`src/rtl/vga_pkg.sv`:
```
// vga_pkg: shared VGA types, default timing constants
// and a width helper used by the frame reader and sync core.
package vga_pkg;

  localparam int DEF_H_DISPLAY = 640;
  localparam int DEF_V_DISPLAY = 480;

  typedef enum logic [1:0] {
    ST_IDLE,
    ST_FETCH,
    ST_DRAIN
  } rd_state_e;

  function automatic int cw(input int n);
    return (n > 1) ? $clog2(n) : 1;
  endfunction

endpackage

```
`src/rtl/vga_frame_reader_if.sv`:
```
// vga_frame_reader_if: memory read port and line buffer
// source port of the frame reader.
interface vga_frame_reader_if #(
  parameter int RGB_SIZE = 12,
  parameter int AW       = 19
);

  logic                mem_rd;
  logic [AW-1:0]       mem_addr;
  logic                mem_ready;
  logic                mem_rvld;
  logic [RGB_SIZE-1:0] mem_rdata;
  logic [RGB_SIZE:0]   line_buffer_data;
  logic                line_buffer_vld;
  logic                line_buffer_rdy;

  modport master (
    output mem_rd,
    output mem_addr,
    input  mem_ready,
    input  mem_rvld,
    input  mem_rdata,
    output line_buffer_data,
    output line_buffer_vld,
    input  line_buffer_rdy
  );

  modport slave (
    input  mem_rd,
    input  mem_addr,
    output mem_ready,
    output mem_rvld,
    output mem_rdata,
    input  line_buffer_data,
    input  line_buffer_vld,
    output line_buffer_rdy
  );

endinterface

```
`src/rtl/vga_sync_fifo.sv`:
```
// vga_sync_fifo: single-clock FIFO, power-of-two DEPTH,
// with occupancy count and empty/full flags.
module vga_sync_fifo #(
  parameter int DEPTH = 8,
  parameter int WIDTH = 8
) (
  input  logic                       clk,
  input  logic                       rst,
  input  logic                       push,
  input  logic [WIDTH-1:0]           din,
  input  logic                       pop,
  output logic [WIDTH-1:0]           dout,
  output logic [$clog2(DEPTH+1)-1:0] count,
  output logic                       empty,
  output logic                       full
);

  localparam int PW = $clog2(DEPTH);
  localparam int CW = $clog2(DEPTH + 1);

  logic [WIDTH-1:0] mem [DEPTH];
  logic [PW-1:0]    wr_ptr;
  logic [PW-1:0]    rd_ptr;
  logic             do_push;
  logic             do_pop;

  assign empty   = (count == '0);
  assign full    = (count == CW'(DEPTH));
  assign do_push = push & ~full;
  assign do_pop  = pop & ~empty;
  assign dout    = mem[rd_ptr];

  always_ff @(posedge clk) begin
    if (rst) begin
      wr_ptr <= '0;
      rd_ptr <= '0;
      count  <= '0;
    end else begin
      if (do_push) wr_ptr <= wr_ptr + 1'b1;
      if (do_pop)  rd_ptr <= rd_ptr + 1'b1;
      unique case ({do_push, do_pop})
        2'b10:   count <= count + 1'b1;
        2'b01:   count <= count - 1'b1;
        default: ;
      endcase
    end
  end

  always_ff @(posedge clk) begin
    if (do_push) mem[wr_ptr] <= din;
  end

endmodule

```
`src/rtl/vga_frame_reader.sv`:
```
// vga_frame_reader: streams a linear framebuffer into the line buffer.
// Option VGA_FRAME_READER_DOUBLE_BUFFER_EN adds fb_sel page flipping.
module vga_frame_reader
  import vga_pkg::*;
#(
  parameter int RGB_SIZE   = 12,
  parameter int H_DISPLAY  = DEF_H_DISPLAY,
  parameter int V_DISPLAY  = DEF_V_DISPLAY,
  parameter int AW         = 19,
  parameter int BASE_ADDR  = 0,
  parameter int FIFO_DEPTH = 8
) (
  input  logic sys_clk,
  input  logic sys_rst,
  input  logic enable,
`ifdef VGA_FRAME_READER_DOUBLE_BUFFER_EN
  input  logic fb_sel,
`endif
  output logic busy,
  output logic frame_done,
  vga_frame_reader_if.master bus
);

  localparam int HW   = cw(H_DISPLAY);
  localparam int VW   = cw(V_DISPLAY);
  localparam int NPIX = H_DISPLAY * V_DISPLAY;
  localparam int PW   = cw(NPIX);
  localparam int CW   = $clog2(FIFO_DEPTH + 1);

  rd_state_e         state;
  logic [HW-1:0]     h_cnt;
  logic [VW-1:0]     v_cnt;
  logic [AW-1:0]     addr_q;
  logic [AW-1:0]     base;
  logic [CW-1:0]     outstanding;
  logic [CW-1:0]     fifo_count;
  logic [PW-1:0]     pix_out;
  logic              sof_pend;
  logic              fifo_empty;
  logic              fifo_full;
  logic [RGB_SIZE:0] fifo_dout;
  logic              req_ok;
  logic              accept;
  logic              rsp;
  logic              pop;
  logic              h_last;
  logic              v_last;
  logic              start;

`ifdef VGA_FRAME_READER_DOUBLE_BUFFER_EN
  assign base = fb_sel ? AW'(BASE_ADDR + NPIX)
                       : AW'(BASE_ADDR);
`else
  assign base = AW'(BASE_ADDR);
`endif

  // Credits cover both in-flight reads and FIFO
  // occupancy, so a response always has a slot.
  assign req_ok = (state == ST_FETCH) & ~fifo_full &
                  (({1'b0, outstanding} + {1'b0, fifo_count})
                   < (CW+1)'(FIFO_DEPTH));

  assign accept = req_ok & bus.mem_ready;
  assign rsp    = bus.mem_rvld & (outstanding != '0);
  assign pop    = ~fifo_empty & bus.line_buffer_rdy;
  assign h_last = (h_cnt == HW'(H_DISPLAY - 1));
  assign v_last = (v_cnt == VW'(V_DISPLAY - 1));

  assign frame_done = (state == ST_DRAIN) & pop &
                      (pix_out == PW'(NPIX - 1)) &
                      (outstanding == '0);

  assign start = enable &
                 ((state == ST_IDLE) |
                  ((state == ST_DRAIN) & frame_done));

  assign busy                 = (state != ST_IDLE);
  assign bus.mem_rd           = req_ok;
  assign bus.mem_addr         = addr_q;
  assign bus.line_buffer_vld  = ~fifo_empty;
  assign bus.line_buffer_data = fifo_empty ? '0 : fifo_dout;

  always_ff @(posedge sys_clk) begin
    if (sys_rst) begin
      state       <= ST_IDLE;
      h_cnt       <= '0;
      v_cnt       <= '0;
      addr_q      <= '0;
      outstanding <= '0;
      pix_out     <= '0;
      sof_pend    <= 1'b0;
    end else begin
      unique case ({accept, rsp})
        2'b10:   outstanding <= outstanding + 1'b1;
        2'b01:   outstanding <= outstanding - 1'b1;
        default: ;
      endcase
      if (rsp) sof_pend <= 1'b0;
      if (pop) pix_out <= pix_out + 1'b1;
      unique case (state)
        ST_IDLE: begin
          if (enable) state <= ST_FETCH;
        end
        ST_FETCH: begin
          if (accept) begin
            addr_q <= addr_q + 1'b1;
            if (h_last) begin
              h_cnt <= '0;
              v_cnt <= v_cnt + 1'b1;
              if (v_last) state <= ST_DRAIN;
            end else begin
              h_cnt <= h_cnt + 1'b1;
            end
          end
        end
        ST_DRAIN: begin
          if (frame_done)
            state <= enable ? ST_FETCH : ST_IDLE;
        end
        default: state <= ST_IDLE;
      endcase
      // frame start overrides the per-cycle updates above
      if (start) begin
        h_cnt    <= '0;
        v_cnt    <= '0;
        addr_q   <= base;
        sof_pend <= 1'b1;
        pix_out  <= '0;
      end
    end
  end

  vga_sync_fifo #(
    .DEPTH (FIFO_DEPTH),
    .WIDTH (RGB_SIZE + 1)
  ) u_fifo (
    .clk   (sys_clk),
    .rst   (sys_rst),
    .push  (rsp),
    .din   ({sof_pend, bus.mem_rdata}),
    .pop   (pop),
    .dout  (fifo_dout),
    .count (fifo_count),
    .empty (fifo_empty),
    .full  (fifo_full)
  );

endmodule

```
`src/flat_wrapper.sv`:
```
// flat-port wrapper written by rule: the top's interface ports become plain ports
module vga_frame_reader_flat import vga_pkg::*;
#(
  parameter int RGB_SIZE   = 12,
  parameter int H_DISPLAY  = DEF_H_DISPLAY,
  parameter int V_DISPLAY  = DEF_V_DISPLAY,
  parameter int AW         = 19,
  parameter int BASE_ADDR  = 0,
  parameter int FIFO_DEPTH = 8
)
  (sys_clk, sys_rst, enable, busy, frame_done, bus_mem_rd, bus_mem_addr, bus_mem_ready, bus_mem_rvld, bus_mem_rdata, bus_line_buffer_data, bus_line_buffer_vld, bus_line_buffer_rdy);
  vga_frame_reader_if #(.RGB_SIZE(RGB_SIZE), .AW(AW)) bus_i ();
  input  logic sys_clk;
  input  logic sys_rst;
  input  logic enable;
  output logic busy;
  output logic frame_done;
  output wire logic [$bits(bus_i.mem_rd)-1:0] bus_mem_rd;
  output wire logic [$bits(bus_i.mem_addr)-1:0] bus_mem_addr;
  input wire logic [$bits(bus_i.mem_ready)-1:0] bus_mem_ready;
  input wire logic [$bits(bus_i.mem_rvld)-1:0] bus_mem_rvld;
  input wire logic [$bits(bus_i.mem_rdata)-1:0] bus_mem_rdata;
  output wire logic [$bits(bus_i.line_buffer_data)-1:0] bus_line_buffer_data;
  output wire logic [$bits(bus_i.line_buffer_vld)-1:0] bus_line_buffer_vld;
  input wire logic [$bits(bus_i.line_buffer_rdy)-1:0] bus_line_buffer_rdy;
  assign bus_mem_rd = bus_i.mem_rd;
  assign bus_mem_addr = bus_i.mem_addr;
  assign bus_i.mem_ready = bus_mem_ready;
  assign bus_i.mem_rvld = bus_mem_rvld;
  assign bus_i.mem_rdata = bus_mem_rdata;
  assign bus_line_buffer_data = bus_i.line_buffer_data;
  assign bus_line_buffer_vld = bus_i.line_buffer_vld;
  assign bus_i.line_buffer_rdy = bus_line_buffer_rdy;
  vga_frame_reader #(.RGB_SIZE(RGB_SIZE), .H_DISPLAY(H_DISPLAY), .V_DISPLAY(V_DISPLAY), .AW(AW), .BASE_ADDR(BASE_ADDR), .FIFO_DEPTH(FIFO_DEPTH)) u_core (.sys_clk(sys_clk), .sys_rst(sys_rst), .enable(enable), .busy(busy), .frame_done(frame_done), .bus(bus_i));
endmodule
```
`config.mk`:
```
export PLATFORM = ihp-sg13g2
export DESIGN_NAME = vga_frame_reader_flat
export DESIGN_NICKNAME = d
export VERILOG_FILES = /design/src/rtl/vga_pkg.sv /design/src/rtl/vga_frame_reader_if.sv /design/src/rtl/vga_sync_fifo.sv /design/src/rtl/vga_frame_reader.sv /design/src/flat_wrapper.sv
export SDC_FILE = /design/constraint.sdc
export NUM_CORES = 1
export LEC_CHECK = 0
export BUFFER_PORTS_ARGS = -buffer_cell sg13g2_buf_2
export CAP_MARGIN = 20
export CORE_MARGIN = 35
export CORE_UTILIZATION = 50
export DETAILED_ROUTE_END_ITERATION = 12
export PLACE_DENSITY = 0.7
export SYNTH_ARGS = -nofsm -noshare
export SYNTH_HDL_FRONTEND = slang
export SYNTH_SLANG_ARGS = --single-unit
```
`constraint.sdc`:
```
create_clock -name sys_clk -period 1.9 [get_ports sys_clk]
set_input_delay 0.38 -clock sys_clk [delete_from_list [all_inputs] [get_ports sys_clk]]
set_output_delay 0.38 -clock sys_clk [all_outputs]
set_load 0.005 [all_outputs]
```
# Word level (Yosys, flattened, before mapping)
# Memory sizes are Yosys's and may differ from the RTL's. A register that Yosys moved wholly into a read port is not among the register bits.
# Index checks and enable logic that the tools add are counted.
# totals
register_bits	74
ram_bits	104
output_inout_bits	36
wordCells	82
mem_count	1
# mem_list
name	depth	word_bits	rd	rd_clocked_by_memory_dff	wr	line_no	source
u_core.u_fifo.mem	8	13	1	1	1	vga_sync_fifo.sv:21	logic [WIDTH-1:0] mem [DEPTH];
# op_classes
n_addsub	11
order_cmp	1
eq_ne	15
mux	17
n_bitwise	15
n_reduce_logical	12
# ops
op	n
$add 19x1->19 const B	2
$eq 19x19->1 const B	1
$pmux 4 s2	2
$mux 13	1
$and 1x1->1	12
$add 10x1->10 const B	1
$eq 10x10->1 const B	1
$mux 10	1
$mux 2	5
$add 9x1->9 const B	1
$eq 9x9->1 const B	1
$add 4x1->4 const B	2
$logic_not 4->1	2
$ne 2x1->1 const B	4
$reduce_bool 2->1	4
$sub 4x1->4 const B	2
$add 3x1->3 const B	2
$eq 2x1->1 const B	3
$eq 2x2->1 const B	3
$mux 3	2
$pmux 2 s3	1
$add 4x4->5	1
$lt 5x4->1 const B	1
$mux 1	5
10 further kinds	11

# Logic depth before layout (Yosys ltp)
# Gate-level depths: netlist (run 1).
# depth
depth_word	10
ltp_mapped	10

# Cells and area by module
# From an unflattened synthesis (run 1), not the netlist that was laid out.
# unflattened
cells_unflattened	802
area_unflattened_um2	17273.0
# modules_own_cells
mod	n_inst	cells_each	area_each_um2	seq_area_each_um2
vga_sync_fifo	1	373	10151.5	5731.7
vga_frame_reader	1	429	7121.4	3135.3

# Least setup slack after synthesis (run 1)
# OpenSTA, ideal clock, no wires.
# synth_path
kind	register to output
from	register (tool-made name)
to	output bus_line_buffer_data[10]
t_arrival_ns	1.204
t_required_ns	1.520
setup_slack_ns	0.316
path_stages_with_launch	6
cell_sequence	dfrbpq_1 buf_1 buf_1 mux4_1 nand2b_1 a21oi_1
# synth_lines
item	line_no	source
end: declaration	flat_wrapper.sv:23	output wire logic [$bits(bus_i.line_buffer_data)-1:0] bus_line_buffer_data;

==> impl_metrics.toml, run 1 <==
[outcome]
outcome = "finished with violations"
violations = "max-fanout violations"

[floorplanning]
tap-cell-count = 0
ios = 54
die-height_um = 250.5
core_area_um2 = 31980
start_util_pct = 50.94
rows = 47
die_w_um = 250.5
die_area_um2 = 62750

[route]
dr.pass1.iters = 4
wl_metal3_um = 10970
ant_nets = 0
wirelength_um = 25430
viasPerCell = 5.518
drt_iter0_markers = 207
vias = 5788
wl_metal4_um = 159
wire_per_inst_um = 24.24
drcViolationCount = 0
routedLengthmetal2_um = 14300

[sta]
fin_crit_ns = 1.786
drv_fanout = 1
fmax_ghz = 0.5599
fin_worst_skew_ns = 0.007441
hold_slack_ns = 0.2031
slew_viol_final = 0
rsz0062_at_grt = "no"
setup_tns_ns = 0
slew_headroom_pct = 81.85
hold_viol = 0
fin_crit_sh_pct = 94.00
setup_viol = 0
worstMarginPinSlew_ns = 0.4551

[power_and_ir_drop]
peakVddDrop_mv = 7.079
powerDensity_nw_per_um2 = 555.8
leakagePower_nw = 910.7
power_mw = 10.78

[worst_hold_path]
whs_path_depth = 2
hold_path_class = "input port to register"
hold_start = "sys_rst"
whs_endpoint = "u_core.state[1]"

[finish]
finalNonFillerCells = 1049
fillers = 1560
drive_gt1_share_pct = 12.39
final_nets = 1058
final_util_pct = 60.66
final_common_cell = "tiehi"
most-common-layout-cells = "tiehi (181), dfrbpq_1 (179), mux2_1 (106)"
area_growth_pct = 19.08
num_antenna_cells = 0

[critical_path]
r2r-end = "u_core.pix_out[12]"
arrival_ns = 1.41
reg2reg_from = "u_core.outstanding[1]"
reg2reg_depth = 8
worstPathCellList = "buf_2 -> mux4_1 -> nand2_1 -> a21oi_1 -> buf_2"
setup.worst_path.start_class = "register"
critPathCaptureType = "primary output"
crit_slowest_cell = "mux4_1"
cp_top_family = "buffers and inverters"
crit_top_cell = "buf_2"
critical_path_buf_inv_count = 2
critPathMaxFanout = 8
worstSetupPathType = "register to primary output"
cp.depth = 5
reg2reg_slack_ns = 0.28
cp_slowest_stage_delay_ns = 0.28
cp_data_required_time_ns = 1.52

[yosys]
synth_compound_area_share_pct = 2.740
ys_seq_elements = 181
yosysSeqAreaShare_pct = 54.43
synthMuxAreaShare_pct = 17.89
syn_area_per_cell_um2 = 21.10
netlist_instances = 772
ys_types = 34
yosys_warnings = 1
yosys.area_share.simple_pct = 14.50
synth_comb_area_leader = "multiplexers"
synth_xor_area_share_pct = 5.525
synth_area_um2 = 16290
ys.flop_type = "dfrbpq_1"

[clock_tree]
cts_tree = "built"
cts.clk_slew.worst_paths_ns = 0.03
max-clock-path-buffers = 3
root_buffer = "buf_8"
numCtsBuffers = 49
holdBufCountCts = 0
clk_latency_ns = 0.37
clock-sinks = 181
h-tree-depth = 5

[placement]
place_congestion = 0.4892
hpwl_um = 18780
dp_cells = 989
port_buffers = 53

[global_route]
grt_max_degree = 17
antenna_found_initial = 0
track_usage_pct = 5.534
grt_pass1_vias = 6320
grt_pass1_wl_um = 40740
grt-ovfl-total = 0

[run]
drv_cap = 0
worst reg2reg max path, stage delays in order (launching register included):
cell	delay [ns]
dfrbpq_1	0.24
nor4_1	0.27
nand3_1	0.21
nor4_2	0.21
o21ai_1	0.13
nand2b_2	0.12
buf_2	0.13
buf_2	0.13
nor2_1	0.06
layer usage:
| layer | vias to the layer above | GRT usage, % | part of all wire, % |
|---|---|---|---|
| Metal1 | 3188 | - | - |
| Metal2 | 2554 | 13.97 | 56 |
| Metal3 | 46 | 8.703 | 43 |
| Metal4 | 0 | 0 | 0.63 |
| Metal5 | - | 0 | 0 |
cell usage after synthesis, types with 5 or more instances:
library cell  instances  area share [%]
nor4_1                9            0.60
nor2b_1              14            0.78
xor2_1               38             3.4
mux4_1               26             6.1
nand2b_1             20             1.1
inv_1                15            0.50
nor2_1               79             3.5
dfrbpq_1            181              54
buf_2                13            0.72
and3_1                8            0.62
nor3_1               16            0.89
or2_1                 5            0.28
and4_1                5            0.45
a21oi_1              29             1.6
xnor2_1              24             2.1
buf_4                 9            0.80
nand4_1              19             1.3
nand2_1              38             1.7
mux2_1              106              12
nand3_1              28             1.6
o21ai_1              11            0.61
buf_8                 7             1.0
and2_1               11            0.61
buf_1                41             1.8
or3_1                 5            0.39
where the power goes:
group | internal [mW] | total [mW] | switching (mW)
registers | 5.66 | 5.82 | 0.163
clock network | 2.51 | 3.73 | 1.22
logic | 0.650 | 1.23 | 0.577
registers in the layout, indices dropped and copies added, names as in the netlist, named ones only:
name                  cells
u_core.bus.mem_addr      19
u_core.h_cnt             10
u_core.outstanding        4
u_core.pix_out           19
u_core.sof_pend           1
u_core.state              2
u_core.u_fifo.count       4
u_core.u_fifo.mem       104
u_core.u_fifo.rd_ptr      3
u_core.u_fifo.wr_ptr      3
u_core.v_cnt              9
final cells by class:
cell class | instances | area, um2 | area share [%]
Sequential cell | 181 | 8871 | 45.73
Clock buffer | 49 | 1504 | 7.754
Timing Repair Buffer | 107 | 945.3 | 4.873
Multi-Input combinational cell | 505 | 6623 | 34.14
Clock inverter | 11 | 59.88 | 0.3087
Tie cell | 181 | 1314 | 6.772
Inverter | 15 | 81.65 | 0.4209
through the flow:
stage / cell area [um2] / worst slack, ns
6_report: 19400 / 0.1140
3_5_place_dp: 17820 / 0.1624
3_3_place_gp: 17820 / 0.2156
4_1_cts: 19390 / 0.01591
5_1_grt: 19400 / 0.004427
2_1_floorplan: 17600 / 0.3164
what timing repair did:
action	4_1_cts	5_1_grt
pin swaps	0	0
gates cloned	0	0
setup buffers	0	0
resized for setup	1	6
endpoints found under the setup margin	8	11
endpoints found under the hold margin	0	0
worst max-delay path by stage:
stage,startpoint,end,slack [ns]
6_report,register,bus_line_buffer_data[2],0.11
5_1_grt,u_core.u_fifo.count[2],frame_done,0.004
4_1_cts,u_core.u_fifo.count[1],bus_line_buffer_data[10],0.02
3_5_place_dp,bus_line_buffer_rdy,u_core.pix_out[12],0.16
3_3_place_gp,bus_line_buffer_rdy,u_core.pix_out[8],0.22
2_1_floorplan,register,bus_line_buffer_data[10],0.32
cell families after synthesis:
family | after synthesis
simple gates | 265
buf+inv | 85
xor+xnor | 62
flops | 181
other cells | 1
mux | 132
compound gates | 46
No activity file was read; power rests on OpenSTA's default activity.
==> run 2: changes to the inputs <==
Settings changed: ABC_AREA from default to 1.
==> impl_metrics.toml, run 2 <==
[finish]
most-common-layout-cells = "tiehi (181), dfrbpq_1 (171), o21ai_1 (154)"
final_util_pct = 63.00
fillers = 1597
drive_gt1_share_pct = 12.78
top_register = "u_core.u_fifo.mem"
largest_reg_flops = 104
area_growth_pct = 23.13
regArea_um2 = 8885
final_nets = 1331
num_antenna_cells = 0
final_common_cell = "tiehi"
multi_input_area_um2 = 5880

[clock_tree]
numCtsBuffers = 49
clock-sinks = 181
holdBufCountCts = 0
root_buffer = "buf_8"
clk_latency_ns = 0.37
cts_tree = "built"
cts.clk_slew.worst_paths_ns = 0.03
max-clock-path-buffers = 3
h-tree-depth = 5

[critical_path]
reg2reg_from = "u_core.state[0]"
crit_top_cell = "buf_2"
cp_data_required_time_ns = 1.52
setup.worst_path.start_class = "register"
reg2reg_slack_ns = 0.17
r2r-end = "u_core.bus.mem_addr[18]"
reg2reg_depth = 12
critical_path_buf_inv_count = 3
critPathCaptureType = "primary output"
worstPathCellList = "buf_2 -> buf_4 -> mux2_1 -> a22oi_1 -> a21oi_1 -> buf_2"
crit_slowest_cell = "dfrbpq_2"
arrival_ns = 1.40
endpoint = "bus_line_buffer_data[12]"
critPathMaxFanout = 8
cp_top_family = "buffers and inverters"
worstSetupPathType = "register to primary output"
cp.depth = 6
cp_slowest_stage_delay_ns = 0.21

[yosys]
netlist_instances = 997
synth_top_area_cell = "dfrbpq_1"
yosysSeqAreaShare_pct = 56.12
yosys_warnings = 1
ys_types = 31
yosysMostFrequentCell = "dfrbpq_1"
ys.flop_type = "dfrbpq_1"
ys_top_cells_by_count = "dfrbpq_1 (181), o21ai_1 (154), nand2_1 (139), nor2_1 (103), inv_1 (101)"
netlist.area_leader.share_pct = 56.12
synth_area_leaders = "dfrbpq_1 (56%), o21ai_1 (8.8%), nand2_1 (6.4%), nor2_1 (4.7%), a21oi_1 (4.2%)"
syn_area_per_cell_um2 = 15.85
ys_seq_elements = 181
synth_area_um2 = 15800

[power_and_ir_drop]
power_mw = 11.90
powerDensity_nw_per_um2 = 611.6
peakVddDrop_mv = 8.726
leakagePower_nw = 816.5

[sta]
fin_worst_skew_ns = 0.01043
slew_viol_final = 0
worstMarginPinSlew_ns = 0.3435
hold_slack_ns = 0.2103
rsz0062_at_grt = "yes"
fin_crit_sh_pct = 93.70
setup_viol = 0
drv_fanout = 1
fmax_ghz = 0.5617
hold_viol = 0
fin_crit_ns = 1.780
slew_headroom_pct = 86.30

[floorplanning]
core_area_um2 = 30880
start_util_pct = 51.16
die_area_um2 = 61390
die-height_um = 247.8
tap-cell-count = 0
die_w_um = 247.8
ios = 54
rows = 46

[route]
wirelength_um = 27580
viasPerCell = 5.402
drcViolationCount = 0
ant_nets = 0
vias = 7142
dr.pass1.iters = 4
wire_per_inst_um = 20.86
drt_iter0_markers = 369

[outcome]
violations = "max-fanout violations"
outcome = "finished with violations"

[run]
drv_cap = 0

[global_route]
grt_pass1_vias = 7016
grt_pass1_wl_um = 43860
grt_max_degree = 17
antenna_found_initial = 0
grt-ovfl-total = 0
track_usage_pct = 5.932

[placement]
place_congestion = 0.4876
port_buffers = 53
hpwl_um = 20650

[worst_hold_path]
hold_path_class = "input port to register"
run 2: changes by cell type after synthesis, moves of 16 or more:
| cell | change |
|---|---|
| nor2_1 | +24 |
| nor3_1 | +49 |
| a21oi_1 | +44 |
| inv_1 | +86 |
| xor2_1 | -35 |
| o21ai_1 | +143 |
| xnor2_1 | -17 |
| mux2_1 | -93 |
| nand4_1 | -16 |
| nand2_1 | +101 |
| mux4_1 | -26 |
run 2: routing by layer:
layer,track usage (%),vias to the layer above,routed length [um]
Metal3,9.377,123,11960
Metal5,0,-,0
Metal2,14.90,3135,14910
Metal4,0,0,707
Metal1,-,3884,-
run 2: report_power, final:
group / internal, mW / total (mW) / switching, mW
Sequential: 5.99 / 6.21 / 0.218
Clock: 2.51 / 3.70 / 1.19
Combinational: 0.772 / 1.99 / 1.22
Total: 9.27 / 11.9 / 2.62
run 2: logic make-up (layout without fill, tap and decap cells):
logic type / count (synthesis) / after routing / synth area share (%)
muxes: 13 / 13 / 1.493
buffers and inverters: 158 / 303 / 6.948
other: 1 / 181 / 0.04594
and+or+nand+nor: 393 / 393 / 20.46
AOI/OAI and AO/OA: 241 / 241 / 14.01
DFF: 181 / 181 / 56.12
xor gates and xnor gates: 10 / 10 / 0.9187
run 2: stage by stage:
stage	instance area, um2	setup TNS, ns	std cells	worst slack [ns]
finish	19450	0	1322	0.1197
global route	19450	-0.08321	1322	-0.04380
CTS	19240	0	1312	0.002745
detailed placement	17670	0	1252	0.1258
global placement	17670	0	1252	0.1440
floorplan	17110	0	1177	0.3764
run 2: worst min path at each step:
stage	start	to	cells past startpoint
floorplan	u_core.pix_out[18]	u_core.pix_out[18]	1
global placement	u_core.u_fifo.mem[5][6]	u_core.u_fifo.mem[5][6]	2
detailed placement	u_core.u_fifo.mem[1][1]	u_core.u_fifo.mem[1][1]	2
CTS	sys_rst	u_core.sof_pend	2
global route	sys_rst	u_core.sof_pend	2
finish	sys_rst	u_core.sof_pend	2
run 2: cell type report:
type | count | area share, %
sequential | 181 | 45.67
clock buffer | 49 | 7.732
timing repair buffer | 140 | 6.277
multi-input combinational | 657 | 30.23
tie | 181 | 6.752
inverter | 103 | 3.031
clock inverter | 11 | 0.3078
run 2: repair_timing:
action / 4_1_cts / 5_1_grt
setup buffers: 0 / 10
resized for setup: 5 / 41
pin swaps: 0 / 11
setup endpoints to repair: 12 / 21
==> run 3: changes to the inputs <==
Settings changed: BUFFER_PORTS_ARGS -buffer_cell sg13g2_buf_2 to default, DONT_BUFFER_PORTS from default to 1, PLACE_DENSITY 0.7 to 0.68.
==> impl_metrics.toml, run 3 (synthesis results as in run 2) <==
[clock_tree]
h-tree-depth = 5
root_buffer = "buf_8"
cts_tree = "built"
clock-sinks = 181
numCtsBuffers = 49
cts.clk_slew.worst_paths_ns = 0.03
clk_latency_ns = 0.38
holdBufCountCts = 0
max-clock-path-buffers = 3

[worst_hold_path]
hold_path_class = "input port to register"
hold_start = "sys_rst"

[critical_path]
critPathCaptureType = "primary output"
reg2reg_from = "u_core.outstanding[1]"
cp_slowest_stage_delay_ns = 0.22
crit_slowest_cell = "dfrbpq_2"
arrival_ns = 1.38
cp_data_required_time_ns = 1.52
critPathMaxFanout = 8
worstSetupPathType = "register to primary output"
setup.worst_path.start_class = "register"
worstPathCellList = "inv_2 -> buf_8 -> buf_8 -> buf_1 -> o21ai_1 -> o21ai_1 -> o21ai_1 -> a21oi_2"
crit_top_cell = "o21ai_1"

[placement]
post_dp_cell_area_um2 = 17250
place_congestion = 0.4844
port_buffers = 0
dp_slack_ns = 0.1488
dp_cells = 1201
hpwl_um = 21010

[sta]
rsz0062_at_grt = "no"
slew_headroom_pct = 86.69
hold_slack_ns = 0.06328
slew_viol_final = 0
fin_worst_skew_ns = 0.008405
hold_viol = 0
setup_ws_ns = 0.1416
drv_fanout = 1
fin_crit_sh_pct = 92.55
fin_crit_ns = 1.758
fmax_ghz = 0.5687
setup_viol = 0
setup_tns_ns = 0
worstMarginPinSlew_ns = 0.3337

[power_and_ir_drop]
peakVddDrop_mv = 18.59
power_mw = 11.74
powerDensity_nw_per_um2 = 619.4
leakagePower_nw = 838.9

[outcome]
outcome = "finished with violations"
violations = "max-fanout violations"

[floorplanning]
tap-cell-count = 0
start_util_pct = 51.16
rows = 46
die_area_um2 = 61390
die-height_um = 247.8
ios = 54
die_w_um = 247.8
core_area_um2 = 30880

[finish]
most-common-layout-cells = "tiehi (181), dfrbpq_1 (178), o21ai_1 (154)"
largest_reg_flops = 104
num_antenna_cells = 0
drive_gt1_share_pct = 8.438
fin_area_um2 = 18950
final_nets = 1277
final_common_cell = "tiehi"
top_register = "u_core.u_fifo.mem"
area_growth_pct = 19.92
finalNonFillerCells = 1268
final_util_pct = 61.36

[global_route]
grt-ovfl-total = 0
grt_max_degree = 17
grt_pass1_wl_um = 43750
grt_pass1_vias = 6895
track_usage_pct = 6.003
antenna_found_initial = 0

[route]
dr.pass1.iters = 4
vias = 6891
wire_per_inst_um = 21.99
viasPerCell = 5.435
drt_iter0_markers = 326
ant_nets = 0
wirelength_um = 27880
drcViolationCount = 0

[run]
drv_cap = 0
## run 3: cell types whose count changed in the layout (fill, tap and decap cells not counted), sizes merged
cell,change
buf,-54
## run 3: final cells by class
class / instances / area (um2)
clock buffer: 49 / 1504
inverter: 103 / 584.2
clock inverter: 11 / 59.88
multi-input combinational: 657 / 5880
timing repair buffer: 86 / 733.0
sequential: 181 / 8872
fill: 1627 / 11930
tie: 181 / 1314
## run 3: what timing repair did
action | 4_1_cts | 5_1_grt
gates cloned | 0 | 0
setup endpoints to repair | 8 | 34
pin swaps | 0 | 5
setup buffers | 0 | 7
gates resized for setup | 7 | 20
## run 3: where the power goes
group          switching (mW)  internal (mW)
sequential              0.221           5.98
combinational            1.19          0.634
clock                    1.20           2.51
total                    2.61           9.13
## run 3: final timing paths
kind / endpoint / slack (ns) / cells after the start
setup reg to reg: u_core.bus.mem_addr[18] / 0.18 / 12
hold reg to reg: u_core.u_fifo.mem[3][8] / 0.29 / 2
hold / removal: u_core.sof_pend / 0.06 / 1
setup / recovery: bus_line_buffer_data[3] / 0.14 / 8
## run 3: worst max-delay path: cells and delay by family (launching register included)
| family | cells | cell delay (ns) |
|---|---|---|
| flip-flops | 1 | 0.22 |
| AO/OA/AOI/OAI | 4 | 0.42 |
| buffers and inverters | 4 | 0.38 |
## run 3: routing by layer
layer	global-route usage (%)	wire, um	vias to the layer above	share of wire, %
Metal1	-	-	3773	-
Metal2	15.80	15960	3040	57
Metal3	8.918	11390	78	41
Metal4	0	538	0	1.9
Metal5	0	0	-	0
